## src/rtl/hdr_target_controller.sv

```systemverilog
// hdr_target_controller
//
// Top-level sequencer for the target's HDR-DDR mode. Between HDR entry and
// HDR exit it owns the shared RX/TX frame units and the register-file port.
// It receives the command word, dispatches the transfer to the CCC engine
// (broadcast address 7'h7E) or the normal engine (own dynamic address),
// muxes the granted engine's controls onto the shared units, and recovers
// on restart, exit, RX error or engine hang.
//
// Optional feature macro: HDR_CTRL_WATCHDOG_EN
//   defined   -> watchdog counter aborts a grant after TIMEOUT_CYCLES cycles
//   undefined -> no counter, o_timeout tied low
//
// Ports
//   i_sys_clk, i_sys_rst (async, active-low)
//   i_hdr_en, i_dyn_addr                      HDR mode level, own address
//   i_rx_mode_done, i_rx_error                RX frame-unit status pulses
//   i_rx_cmd_rnw, i_rx_cmd_addr               decoded command-word fields
//   i_restart_done, i_exit_done               restart/exit detector pulses
//   i_ccc_* / i_nrm_*                         engine requests + done
//   o_rx_*, o_tx_*, o_regf_*                  shared unit controls (muxed)
//   o_ccc_en, o_nrm_en, o_cmd_rnw             registered grants, RnW bit
//   o_detector_en, o_timeout, o_hdr_done      registered status

module hdr_target_controller #(
    parameter int TIMEOUT_CYCLES = 1024,
    parameter int CNT_W          = 11
) (
    input  logic       i_sys_clk,
    input  logic       i_sys_rst,
    input  logic       i_hdr_en,
    input  logic [6:0] i_dyn_addr,
    input  logic       i_rx_mode_done,
    input  logic       i_rx_error,
    input  logic       i_rx_cmd_rnw,
    input  logic [6:0] i_rx_cmd_addr,
    input  logic       i_restart_done,
    input  logic       i_exit_done,
    input  logic       i_ccc_rx_en,
    input  logic [4:0] i_ccc_rx_mode,
    input  logic       i_ccc_tx_en,
    input  logic [4:0] i_ccc_tx_mode,
    input  logic       i_ccc_regf_wr_en,
    input  logic       i_ccc_regf_rd_en,
    input  logic [7:0] i_ccc_regf_addr,
    input  logic       i_ccc_done,
    input  logic       i_nrm_rx_en,
    input  logic [4:0] i_nrm_rx_mode,
    input  logic       i_nrm_tx_en,
    input  logic [4:0] i_nrm_tx_mode,
    input  logic       i_nrm_regf_wr_en,
    input  logic       i_nrm_regf_rd_en,
    input  logic [7:0] i_nrm_regf_addr,
    input  logic       i_nrm_done,
    output logic       o_rx_en,
    output logic [4:0] o_rx_mode,
    output logic       o_tx_en,
    output logic [4:0] o_tx_mode,
    output logic       o_regf_wr_en,
    output logic       o_regf_rd_en,
    output logic [7:0] o_regf_addr,
    output logic       o_ccc_en,
    output logic       o_nrm_en,
    output logic       o_cmd_rnw,
    output logic       o_detector_en,
    output logic       o_timeout,
    output logic       o_hdr_done
);

    localparam logic [6:0] CCC_BCAST_ADDR = 7'h7E;
    localparam logic [4:0] RX_MODE_PRE    = 5'd0;
    localparam logic [4:0] RX_MODE_CMD    = 5'd9;
    // Last counter value a grant may reach before it is aborted.
    localparam logic [CNT_W-1:0] TO_LIMIT = CNT_W'(TIMEOUT_CYCLES - 1);

    typedef enum logic [2:0] {
        S_IDLE,
        S_CMD_PRE,
        S_CMD_WORD,
        S_CCC_RUN,
        S_NRM_RUN,
        S_WAIT_RS
    } state_t;

    state_t state_q;
    logic   ccc_en_q;
    logic   nrm_en_q;
    logic   cmd_rnw_q;
    logic   det_en_q;
    logic   timeout_q;
    logic   hdr_done_q;

`ifdef HDR_CTRL_WATCHDOG_EN
    logic [CNT_W-1:0] cnt_q;
`else
    logic unused_limit;
    assign unused_limit = ^TO_LIMIT;
`endif

    // Sequencer with registered grants and status pulses.
    // Priority: hdr_en low > exit > restart > per-state behaviour.
    always_ff @(posedge i_sys_clk or negedge i_sys_rst) begin
        if (!i_sys_rst) begin
            state_q    <= S_IDLE;
            ccc_en_q   <= 1'b0;
            nrm_en_q   <= 1'b0;
            cmd_rnw_q  <= 1'b0;
            det_en_q   <= 1'b0;
            timeout_q  <= 1'b0;
            hdr_done_q <= 1'b0;
`ifdef HDR_CTRL_WATCHDOG_EN
            cnt_q      <= '0;
`endif
        end else begin
            timeout_q  <= 1'b0;
            hdr_done_q <= 1'b0;
            if (!i_hdr_en) begin
                // SDR side left HDR without us seeing the exit pattern.
                state_q  <= S_IDLE;
                ccc_en_q <= 1'b0;
                nrm_en_q <= 1'b0;
                det_en_q <= 1'b0;
            end else if (state_q != S_IDLE && i_exit_done) begin
                state_q    <= S_IDLE;
                ccc_en_q   <= 1'b0;
                nrm_en_q   <= 1'b0;
                det_en_q   <= 1'b0;
                hdr_done_q <= 1'b1;
            end else if (state_q != S_IDLE && i_restart_done) begin
                state_q  <= S_CMD_PRE;
                ccc_en_q <= 1'b0;
                nrm_en_q <= 1'b0;
                det_en_q <= 1'b1;
            end else begin
                case (state_q)
                    S_IDLE: begin
                        state_q  <= S_CMD_PRE;
                        det_en_q <= 1'b1;
                    end
                    S_CMD_PRE: begin
                        if (i_rx_error) begin
                            state_q <= S_WAIT_RS;
                        end else if (i_rx_mode_done) begin
                            state_q <= S_CMD_WORD;
                        end
                    end
                    S_CMD_WORD: begin
                        if (i_rx_mode_done) begin
                            cmd_rnw_q <= i_rx_cmd_rnw;
                            if (i_rx_error) begin
                                state_q <= S_WAIT_RS;
                            end else if (i_rx_cmd_addr == CCC_BCAST_ADDR) begin
                                state_q  <= S_CCC_RUN;
                                ccc_en_q <= 1'b1;
`ifdef HDR_CTRL_WATCHDOG_EN
                                cnt_q    <= '0;
`endif
                            end else if (i_rx_cmd_addr == i_dyn_addr) begin
                                state_q  <= S_NRM_RUN;
                                nrm_en_q <= 1'b1;
`ifdef HDR_CTRL_WATCHDOG_EN
                                cnt_q    <= '0;
`endif
                            end else begin
                                // Addressed to another target: sit out until restart/exit.
                                state_q <= S_WAIT_RS;
                            end
                        end else if (i_rx_error) begin
                            state_q <= S_WAIT_RS;
                        end
                    end
                    S_CCC_RUN: begin
                        // Done wins over a timeout landing in the same cycle.
                        if (i_ccc_done) begin
                            state_q  <= S_WAIT_RS;
                            ccc_en_q <= 1'b0;
`ifdef HDR_CTRL_WATCHDOG_EN
                        end else if (cnt_q == TO_LIMIT) begin
                            state_q   <= S_WAIT_RS;
                            ccc_en_q  <= 1'b0;
                            timeout_q <= 1'b1;
                        end else begin
                            cnt_q <= cnt_q + 1'b1;
`endif
                        end
                    end
                    S_NRM_RUN: begin
                        if (i_nrm_done) begin
                            state_q  <= S_WAIT_RS;
                            nrm_en_q <= 1'b0;
`ifdef HDR_CTRL_WATCHDOG_EN
                        end else if (cnt_q == TO_LIMIT) begin
                            state_q   <= S_WAIT_RS;
                            nrm_en_q  <= 1'b0;
                            timeout_q <= 1'b1;
                        end else begin
                            cnt_q <= cnt_q + 1'b1;
`endif
                        end
                    end
                    S_WAIT_RS: begin
                        state_q <= S_WAIT_RS;
                    end
                    default: begin
                        state_q  <= S_IDLE;
                        ccc_en_q <= 1'b0;
                        nrm_en_q <= 1'b0;
                        det_en_q <= 1'b0;
                    end
                endcase
            end
        end
    end

    // Shared-unit mux: combinational from state so engine requests reach
    // the RX/TX units and register file with no added latency.
    always_comb begin
        o_rx_en      = 1'b0;
        o_rx_mode    = RX_MODE_PRE;
        o_tx_en      = 1'b0;
        o_tx_mode    = 5'd0;
        o_regf_wr_en = 1'b0;
        o_regf_rd_en = 1'b0;
        o_regf_addr  = 8'd0;
        case (state_q)
            S_CMD_PRE: begin
                o_rx_en   = 1'b1;
                o_rx_mode = RX_MODE_PRE;
            end
            S_CMD_WORD: begin
                o_rx_en   = 1'b1;
                o_rx_mode = RX_MODE_CMD;
            end
            S_CCC_RUN: begin
                o_rx_en      = i_ccc_rx_en;
                o_rx_mode    = i_ccc_rx_mode;
                o_tx_en      = i_ccc_tx_en;
                o_tx_mode    = i_ccc_tx_mode;
                o_regf_wr_en = i_ccc_regf_wr_en;
                o_regf_rd_en = i_ccc_regf_rd_en;
                o_regf_addr  = i_ccc_regf_addr;
            end
            S_NRM_RUN: begin
                o_rx_en      = i_nrm_rx_en;
                o_rx_mode    = i_nrm_rx_mode;
                o_tx_en      = i_nrm_tx_en;
                o_tx_mode    = i_nrm_tx_mode;
                o_regf_wr_en = i_nrm_regf_wr_en;
                o_regf_rd_en = i_nrm_regf_rd_en;
                o_regf_addr  = i_nrm_regf_addr;
            end
            default: begin
            end
        endcase
    end

    assign o_ccc_en      = ccc_en_q;
    assign o_nrm_en      = nrm_en_q;
    assign o_cmd_rnw     = cmd_rnw_q;
    assign o_detector_en = det_en_q;
    assign o_timeout     = timeout_q;
    assign o_hdr_done    = hdr_done_q;

endmodule

```

## config.mk

```make
export PLATFORM = ihp-sg13g2
export DESIGN_NAME = hdr_target_controller
export DESIGN_NICKNAME = d
export VERILOG_FILES = /design/src/rtl/hdr_target_controller.sv
export SDC_FILE = /design/constraint.sdc
export NUM_CORES = 1
export LEC_CHECK = 0
export ABC_CLOCK_PERIOD_IN_PS = 1200
export BUFFER_PORTS_ARGS = -buffer_cell sg13g2_buf_1
export CAP_MARGIN = 20
export CELL_PAD_IN_SITES_DETAIL_PLACEMENT = 1
export CELL_PAD_IN_SITES_GLOBAL_PLACEMENT = 2
export CORE_ASPECT_RATIO = 1.4
export CORE_UTILIZATION = 20
export CTS_BUF_LIST = sg13g2_buf_2
export CTS_CLUSTER_DIAMETER = 100
export DETAILED_ROUTE_END_ITERATION = 8
export GPL_TIMING_DRIVEN = 0
export MAX_ROUTING_LAYER = Metal4
export PLACE_DENSITY = 0.83
export SLEW_MARGIN = 10
export SYNTH_ARGS = -nofsm -noshare
export SYNTH_HDL_FRONTEND = slang
export SYNTH_SLANG_ARGS = --single-unit
```

## constraint.sdc

```tcl
create_clock -name i_sys_clk -period 1.2 [get_ports i_sys_clk]
set_input_delay 0.12 -clock i_sys_clk [delete_from_list [all_inputs] [get_ports i_sys_clk]]
set_output_delay 0.12 -clock i_sys_clk [all_outputs]
set_load 0.01 [all_outputs]
```

Word level (Yosys, flattened, before mapping)
Index checks and enable logic that the tools add are counted.
{"block": "totals", "word_cells": 82, "regBits": 8, "inputBits": 68}
{"block": "classes", "muxes": 43, "n_eq_ne": 19, "reduce_logical": 12, "bitwise": 2}
{"cell": "!= test 5 bit, second input constant", "count": 7}
{"cell": "two-way mux 3 bit", "count": 11}
{"cell": "two-way mux 1 bit", "count": 21}
{"cell": "case mux 3 bit (6 select lines)", "count": 1}
{"cell": "case mux 8 bit (2 select lines)", "count": 1}
{"cell": "case mux 5 bit (3 select lines)", "count": 1}
{"cell": "!= test 4 x 2 -> 1 bit, second input constant", "count": 3}
{"cell": "!= test 6 bit, second input constant", "count": 2}
{"cell": "case mux 5 bit (2 select lines)", "count": 1}
{"cell": "AND reduction 5 bit", "count": 2}
{"cell": "case mux 1 bit (3 select lines)", "count": 3}
{"cell": "case mux 1 bit (2 select lines)", "count": 4}
{"cell": "OR reduction 4 bit", "count": 2}
{"cell": "== test 7 bit", "count": 1}
{"cell": "== test 7 bit, second input constant", "count": 1}
{"cell": "== test 3 x 2 -> 1 bit, second input constant", "count": 2}
{"cell": "== test 3 bit, second input constant", "count": 2}
{"cell": "AND reduction 6 bit", "count": 1}
{"cell": "OR reduction 5 bit", "count": 1}
{"cell": "AND reduction 4 bit", "count": 1}
{"cell": "== test 3 x 1 -> 1 bit, second input constant", "count": 1}
{"cell": "logical NOT 3 bit", "count": 1}
{"cell": "nonzero test 3 bit", "count": 1}
{"cell": "logical AND 1 bit", "count": 2}
{"cell": "other kinds (2)", "count": 3}

Depth between registers and ports, before layout
Gate-level depths: netlist of the first run.
{"block": "depth", "depth_word": 9, "ltp_mapped": 7}

Worst setup path after synthesis of the first run
OpenSTA, ideal clock, no wires.
{"block": "synth_path", "path_type": "register -> register", "from": "register state_q[2]", "to": "register state_q[1]", "setup_time_ps": 119, "arrival_ps": 919, "path_stages_with_launch": 7, "path_slack_ps": 162, "path_buffers": 1, "synth_period_minus_slack_ps": 1038, "required_time_ps": 1081, "cell_sequence": "dfrbpq_1 -> buf_16 -> nor3_2 -> o21ai_1 -> o21ai_1 -> nor3_1 -> a21o_1"}
{"block": "synth_via", "elab_chain_len": 5, "elab_cells_between_ends": 18, "classes_between": "eq/ne: 9; mux: 4; reduce/logical: 5"}
{"element": "start: declaration", "line": "85", "rtl": "state_t state_q;"}
{"element": "start signal: assignment", "line": "104", "rtl": "state_q <= S_IDLE;"}
{"element": "start signal: assignment", "line": "119", "rtl": "state_q <= S_IDLE;"}
{"element": "start signal: assignment", "line": "124", "rtl": "state_q <= S_IDLE;"}
{"element": "== test 3 bit (tied with other cells)", "line": "135", "rtl": "case (state_q)"}
{"element": "case mux 3 bit (6 select lines) or logical AND 1 bit (tied branches)", "line": "135, 129"}
{"element": "two-way mux 3 bit", "line": "129", "rtl": "end else if (state_q != S_IDLE && i_restart_done) begin"}
{"element": "two-way mux 3 bit", "line": "123", "rtl": "end else if (state_q != S_IDLE && i_exit_done) begin"}
{"element": "two-way mux 3 bit", "line": "117", "rtl": "if (!i_hdr_en) begin"}
Several ways; a longest one is shown, not always the timed one.
A chain may end at the register's enable or synchronous reset.

Worst setup path in the final report of the first run
{"block": "layout_path", "from": "register state_q[2]", "to": "output o_regf_wr_en"}
{"block": "layout_via", "elab_chain_len": 2, "elab_cells_between_ends": 3, "classes_between": "eq/ne: 2; mux: 1"}
{"element": "== test 3 bit or == test 3 x 2 -> 1 bit (tied branches)", "line": "225", "rtl": "case (state_q)"}
{"element": "case mux 1 bit (2 select lines) (*)", "line": "225"}
{"element": "end: declaration", "line": "59", "rtl": "output logic o_regf_wr_en,"}
Every way passes the cells marked *; elsewhere a longest branch is shown, timed or not.

==> impl_metrics.yaml, run 1 <==
run_status:
  status: "finished clean"
floorplan:
  die_h_um: 142
  ioPinCount: 96
  start_util_pct: 21.1
  n_tap_cell: 0
  die_w_um: 111
  die_area_um2: 15800
  coreArea_um2: 7740
  core.rowCount: 27
global_routing:
  grt_util_all_layers_pct: 7.65
  grt_busiest_layer: "Metal2"
  antenna_found_initial: 0
  grt_max_degree: 9
  grt_remaining_overflow: 0
  grt_pass1_wl_mm: 9.47
  metal3_usage_pct: 8.08
  use_metal4_pct: 0
  use_metal2_pct: 14.7
  grt_pass1_vias: 1361
drt:
  drt_wl_total_mm: 6.69
  vias: 1352
  firstDrtPassIters: 4
  drc: 0
  drt_iter0_markers: 76
  ant_nets: 0
  avgRoutedWirePerCell_um: 25.2
  drt-vias-per-instance: 5.10
final_layout:
  areaGrowthSynthToFinish_pct: 72.7
  final_nets: 335
  fin_util_pct: 36.5
  mostFrequentLayoutCells: "buf_1 (90), buf_2 (28), inv_1 (25), a22oi_1 (21)"
  fill_cells: 635
  final_common_cell: "buf_1"
  diodes: 0
  layout-drive-gt1-share_pct: 19.6
synthesis:
  synthCells: 143
  ys_seq_area_share_pct: 24.0
  syn_nets: 211
  synth_flop_cell: "dfrbpq_1"
  netlist_area_um2: 1630
  syn_avg_cell_area_um2: 11.4
  synth_cell_type_count: 26
  yosys_warnings: 1
  ys_ff_latch: 8
power_and_ir_drop:
  ir_worst_vdd_mv: 3.92
  design_power_total_uw: 939
  power_density_nw_per_um2: 333
  p_leak_nw: 296
critical_path:
  startpoint: "state_q[2]"
  critPathMaxFanout: 4
  cp.required_ps: 1080
  critPathKind: "flip-flop to output port"
  reg2reg_from: "state_q[2]"
  startpoint_type: "flip-flop"
  cp.arrival_ps: 1070
  critPathCaptureType: "output port"
timing:
  drv_fanout: 0
  fmax_mhz: 841
  slew_headroom_pct: 84.4
  finalSetupTns_ps: 0
  rsz0062_at_grt: "yes"
  fin_crit_sh_pct: 99.0
  slew_viol_final: 0
  tightest_slew_ps: 391
  finalClockSkew_ps: 10.3
  finalWorstPathRequiredPeriod_ps: 1190
  hold_viol: 0
  finalSetupViolations: 0
placed_design:
  place_congestion: 0.664
  portBuffers: 94
  dpl.hpwl_mm: 5.50
clock_network:
  numCtsBuffers: 3
  hold_buffers: 0
  cts_tree: "done"
  htreeDepth: 1
  clock_latency_ps: 170
  cts_sinks: 8
  clk_path_buf_depth: 2
  cts_root_buf: "buf_2"
  path_clk_slew_ps: 50
hold_path:
  worstHoldStart: "i_rx_cmd_rnw"
  hold_path.class: "input port to flip-flop"
flow_run:
  cap_violations: 0
==> through the flow <==
step / hold slack, ps / worst slack (ps) / instances / instance area [um^2]
global placement: 278 / -45.4 / 237 / 2320
detailed placement: 283 / -333 / 244 / 2370
floorplan: 207 / 162 / 143 / 1630
finish: 146 / 11.6 / 265 / 2820
CTS: 146 / 0.553 / 255 / 2610
global route: 132 / -60.7 / 265 / 2820
==> registers in the layout (all words and copies together), names as in the netlist <==
register	flops
state_q	3
o_ccc_en	1
o_cmd_rnw	1
o_detector_en	1
o_hdr_done	1
o_nrm_en	1
==> path summary, 6_finish.rpt <==
| check | end | slack, ps | cells after the start |
|---|---|---|---|
| setup / recovery | o_regf_wr_en | 10 | 8 |
| hold / removal | o_cmd_rnw | 150 | 2 |
| setup reg to reg | state_q[1] | 30 | 10 |
| hold reg to reg | o_ccc_en | 290 | 2 |
| max in group asynchronous | o_cmd_rnw | 870 | 1 |
| min in group asynchronous | state_q[1] | 300 | 1 |
==> metal layers <==
metal / up-vias / wire length (um)
Metal3: 8 / 2840
Metal5: - / 0
Metal2: 615 / 3800
Metal4: 0 / 49
Metal1: 729 / -
==> where the power goes <==
group / switching, mW / internal (mW)
Clock: 0.0721 / 0.0498
Combinational: 0.191 / 0.223
Sequential: 0.0117 / 0.391
==> kinds of logic (layout without fill, tap and decap cells) <==
kind of cell	after synthesis	after routing	share of synthesized area, %
simple gates	51	51	27.0
compound gates	40	40	25.4
buf+inv	34	156	15.0
xor+xnor	8	8	7.11
flops	8	8	24.0
other cells	1	1	0.444
mux	1	1	1.11
==> synthesized netlist by cell type, types with 3 or more instances <==
cell / instances / share of area (%)
dfrbpq_1: 8 / 24
o21ai_1: 11 / 6.1
nor2_1: 11 / 4.9
xor2_1: 8 / 7.1
nand2b_1: 6 / 3.3
inv_1: 26 / 8.7
nor4_1: 3 / 2.0
a21oi_1: 5 / 2.8
buf_1: 6 / 2.7
a22oi_1: 21 / 14
nor2b_1: 5 / 2.8
nand2_1: 12 / 5.3
nor3_1: 4 / 2.2
==> repair_timing <==
| item | 4_1_cts | 5_1_grt |
|---|---|---|
| setup buffers | 11 | 12 |
| pin swaps | 3 | 18 |
| endpoints found under the setup margin | 28 | 25 |
| resized for setup | 41 | 24 |
| hold endpoints to repair | 0 | 0 |
==> worst max-delay path, stage by stage (launching register included) <==
cell and delay (ps):
dfrbpq_2 210, buf_8 80, nor2b_2 100, and2_2 140, buf_8 90, buf_1 80, a22oi_1 80, inv_1 40
buf_2 80
==> area by class of cell <==
cell class              instances  area (um^2)  share of cell area (%)
multi-input cells             100         1020                    36.0
inverters                      26          143                    5.08
clock buffers                   3         27.2                   0.964
repair buffers                122         1120                    39.8
flip-flops and latches          8          397                    14.1
plain buffers                   5          107                    3.79
tie cells                       1         7.26                   0.257
(Power assumes the default switching activity.)
==> run 2: changes to the inputs <==
--- a/config.mk
+++ b/config.mk
@@ -17,7 +17,7 @@
 export DETAILED_ROUTE_END_ITERATION = 8
 export GPL_TIMING_DRIVEN = 0
 export MAX_ROUTING_LAYER = Metal4
-export PLACE_DENSITY = 0.83
+export PLACE_DENSITY = 0.8
 export SLEW_MARGIN = 10
 export SYNTH_ARGS = -nofsm -noshare
 export SYNTH_HDL_FRONTEND = slang
==> run 2 against run 1 <==
Effect of this change:
- largest cell class unchanged
- fmax increased by 2.5%
- combinational power decreased by 1%
- critical path type unchanged
- via count decreased by 1.7%
- global-route usage increased by 0.34 points
- clock-buffer cell count unchanged
- hold slack improved by 2.6 ps
- utilization decreased by 0.12 points
- worst setup slack improved by 30 ps
- sequential cell count unchanged
- routed wire length increased by 3.2%
- non-clock buffer count increased by 1
==> impl_metrics.yaml, run 2 (same netlist as run 1, synthesis figures left out) <==
flow_run:
  cap_violations: 0
timing:
  final.setup.worst_slack_ps: 41.1
  finalWorstPathRequiredPeriod_ps: 1160
  hold_viol: 0
  drv_fanout: 0
  fin_crit_sh_pct: 96.6
  rsz0062_at_grt: "yes"
  finalClockSkew_ps: 0.189
  tightest_slew_ps: 368
  finalSetupViolations: 0
  fmax_mhz: 863
  slew_viol_final: 0
  slew_headroom_pct: 85.3
critical_path:
  cpMostUsedCell: "buf_8"
  cp.required_ps: 1080
  cpPeakStageDelay_ps: 210
  crit_chain: "buf_8 > nor2b_2 > and2_2 > buf_8 > buf_16 > a22oi_1 > inv_1 > buf_2"
  critPathMaxFanout: 8
  critPathKind: "flip-flop to output port"
  cp.arrival_ps: 1040
  crit_slowest_cell: "dfrbpq_2"
  crit_family: "buffers and inverters"
  critPathCaptureType: "output port"
  startpoint_type: "flip-flop"
  crit_buf_inv: 5
power_and_ir_drop:
  p_leak_nw: 295
  design_power_total_uw: 922
  power_density_nw_per_um2: 327
  ir_worst_vdd_mv: 2.59
drt:
  avgRoutedWirePerCell_um: 26.0
  drt_iter0_markers: 45
  drt_wl_total_mm: 6.91
  vias: 1329
  firstDrtPassIters: 4
  ant_nets: 0
  drc: 0
  drt-vias-per-instance: 5.00
floorplan:
  die_area_um2: 15800
  core.rowCount: 27
  start_util_pct: 21.1
  die_w_um: 111
  coreArea_um2: 7740
  die_h_um: 142
  ioPinCount: 96
  n_tap_cell: 0
final_layout:
  diodes: 0
  layout-drive-gt1-share_pct: 18.4
  mostFrequentLayoutCells: "buf_1 (94), inv_1 (26), buf_2 (26), a22oi_1 (21)"
  final_nets: 336
  areaGrowthSynthToFinish_pct: 72.1
  largest-register: "state_q"
  largest_reg_flops: 3
  final_common_cell: "buf_1"
clock_network:
  htreeDepth: 1
  path_clk_slew_ps: 50
  cts_sinks: 8
  numCtsBuffers: 3
  clk_path_buf_depth: 2
  clock_latency_ps: 150
  cts_root_buf: "buf_2"
  cts_tree: "done"
placed_design:
  dpl.hpwl_mm: 5.63
  pre_cts_ws_ps: -347
  place_congestion: 0.655
  portBuffers: 94
global_routing:
  grt_pass1_wl_mm: 9.90
  grt_util_all_layers_pct: 7.99
  grt_remaining_overflow: 0
  grt_max_degree: 9
  antenna_found_initial: 0
  grt_pass1_vias: 1394
run_status:
  status: "finished clean"
hold_path:
  hold_path.class: "input port to flip-flop"
[run 2: worst paths after layout]
path                             start             end  slack [ps]  depth (start not counted)
max in group asynchronous    i_sys_rst        o_ccc_en         850                          1
min in group asynchronous    i_sys_rst      state_q[2]         330                          1
hold reg to reg               o_ccc_en        o_ccc_en         290                          2
hold / removal             i_exit_done      o_hdr_done         150                          3
setup reg to reg            state_q[2]        o_ccc_en          50                         10
setup / recovery            state_q[2]  o_regf_addr[7]          40                          8
[run 2: per-layer routing]
metal | vias up | track usage [%] | routed length (um)
Metal1 | 732 | - | -
Metal2 | 583 | 15.9 | 4040
Metal3 | 14 | 8.06 | 2830
Metal4 | 0 | 0 | 36
Metal5 | - | - | 0
[run 2: layout make-up]
cell class / instances / area (um^2)
Fill cell: 630 / 4930
Tie cell: 1 / 7.26
Buffer: 5 / 107
Multi-Input combinational cell: 100 / 1020
Sequential cell: 8 / 397
Clock buffer: 3 / 27.2
Inverter: 26 / 142
Timing Repair Buffer: 123 / 1110
[run 2: tightest hold or removal path: cells and delay by family]
family                 cells  cell delay (ps)
buffers and inverters      2              100
AND/OR/NAND/NOR            1               40
[run 2: what timing repair did]
action                     4_1_cts  5_1_grt
setup buffers                   16       12
hold buffers                     0        0
pin swaps                        6       23
gates resized for setup         46       18
setup endpoints to repair       28       28
[run 2: where the power goes]
| part | switching, mW | internal [mW] |
|---|---|---|
| clock | 0.0581 | 0.0495 |
| sequential | 0.0113 | 0.392 |
| combinational | 0.193 | 0.217 |
| total | 0.263 | 0.658 |
[run 2: stage by stage]
step / TNS [ps] / hold WS, ps / instance area [um^2] / util [%] / instances
after floorplan: 0 / 207 / 1630 / - / 143
after global placement: -228 / 274 / 2320 / 29.9 / 237
after detailed placement: -5860 / 282 / 2370 / 30.6 / 244
after CTS: 0 / 146 / 2660 / 34.4 / 258
after global routing: -829 / 150 / 2810 / 36.4 / 266
final: 0 / 148 / 2810 / 36.4 / 266
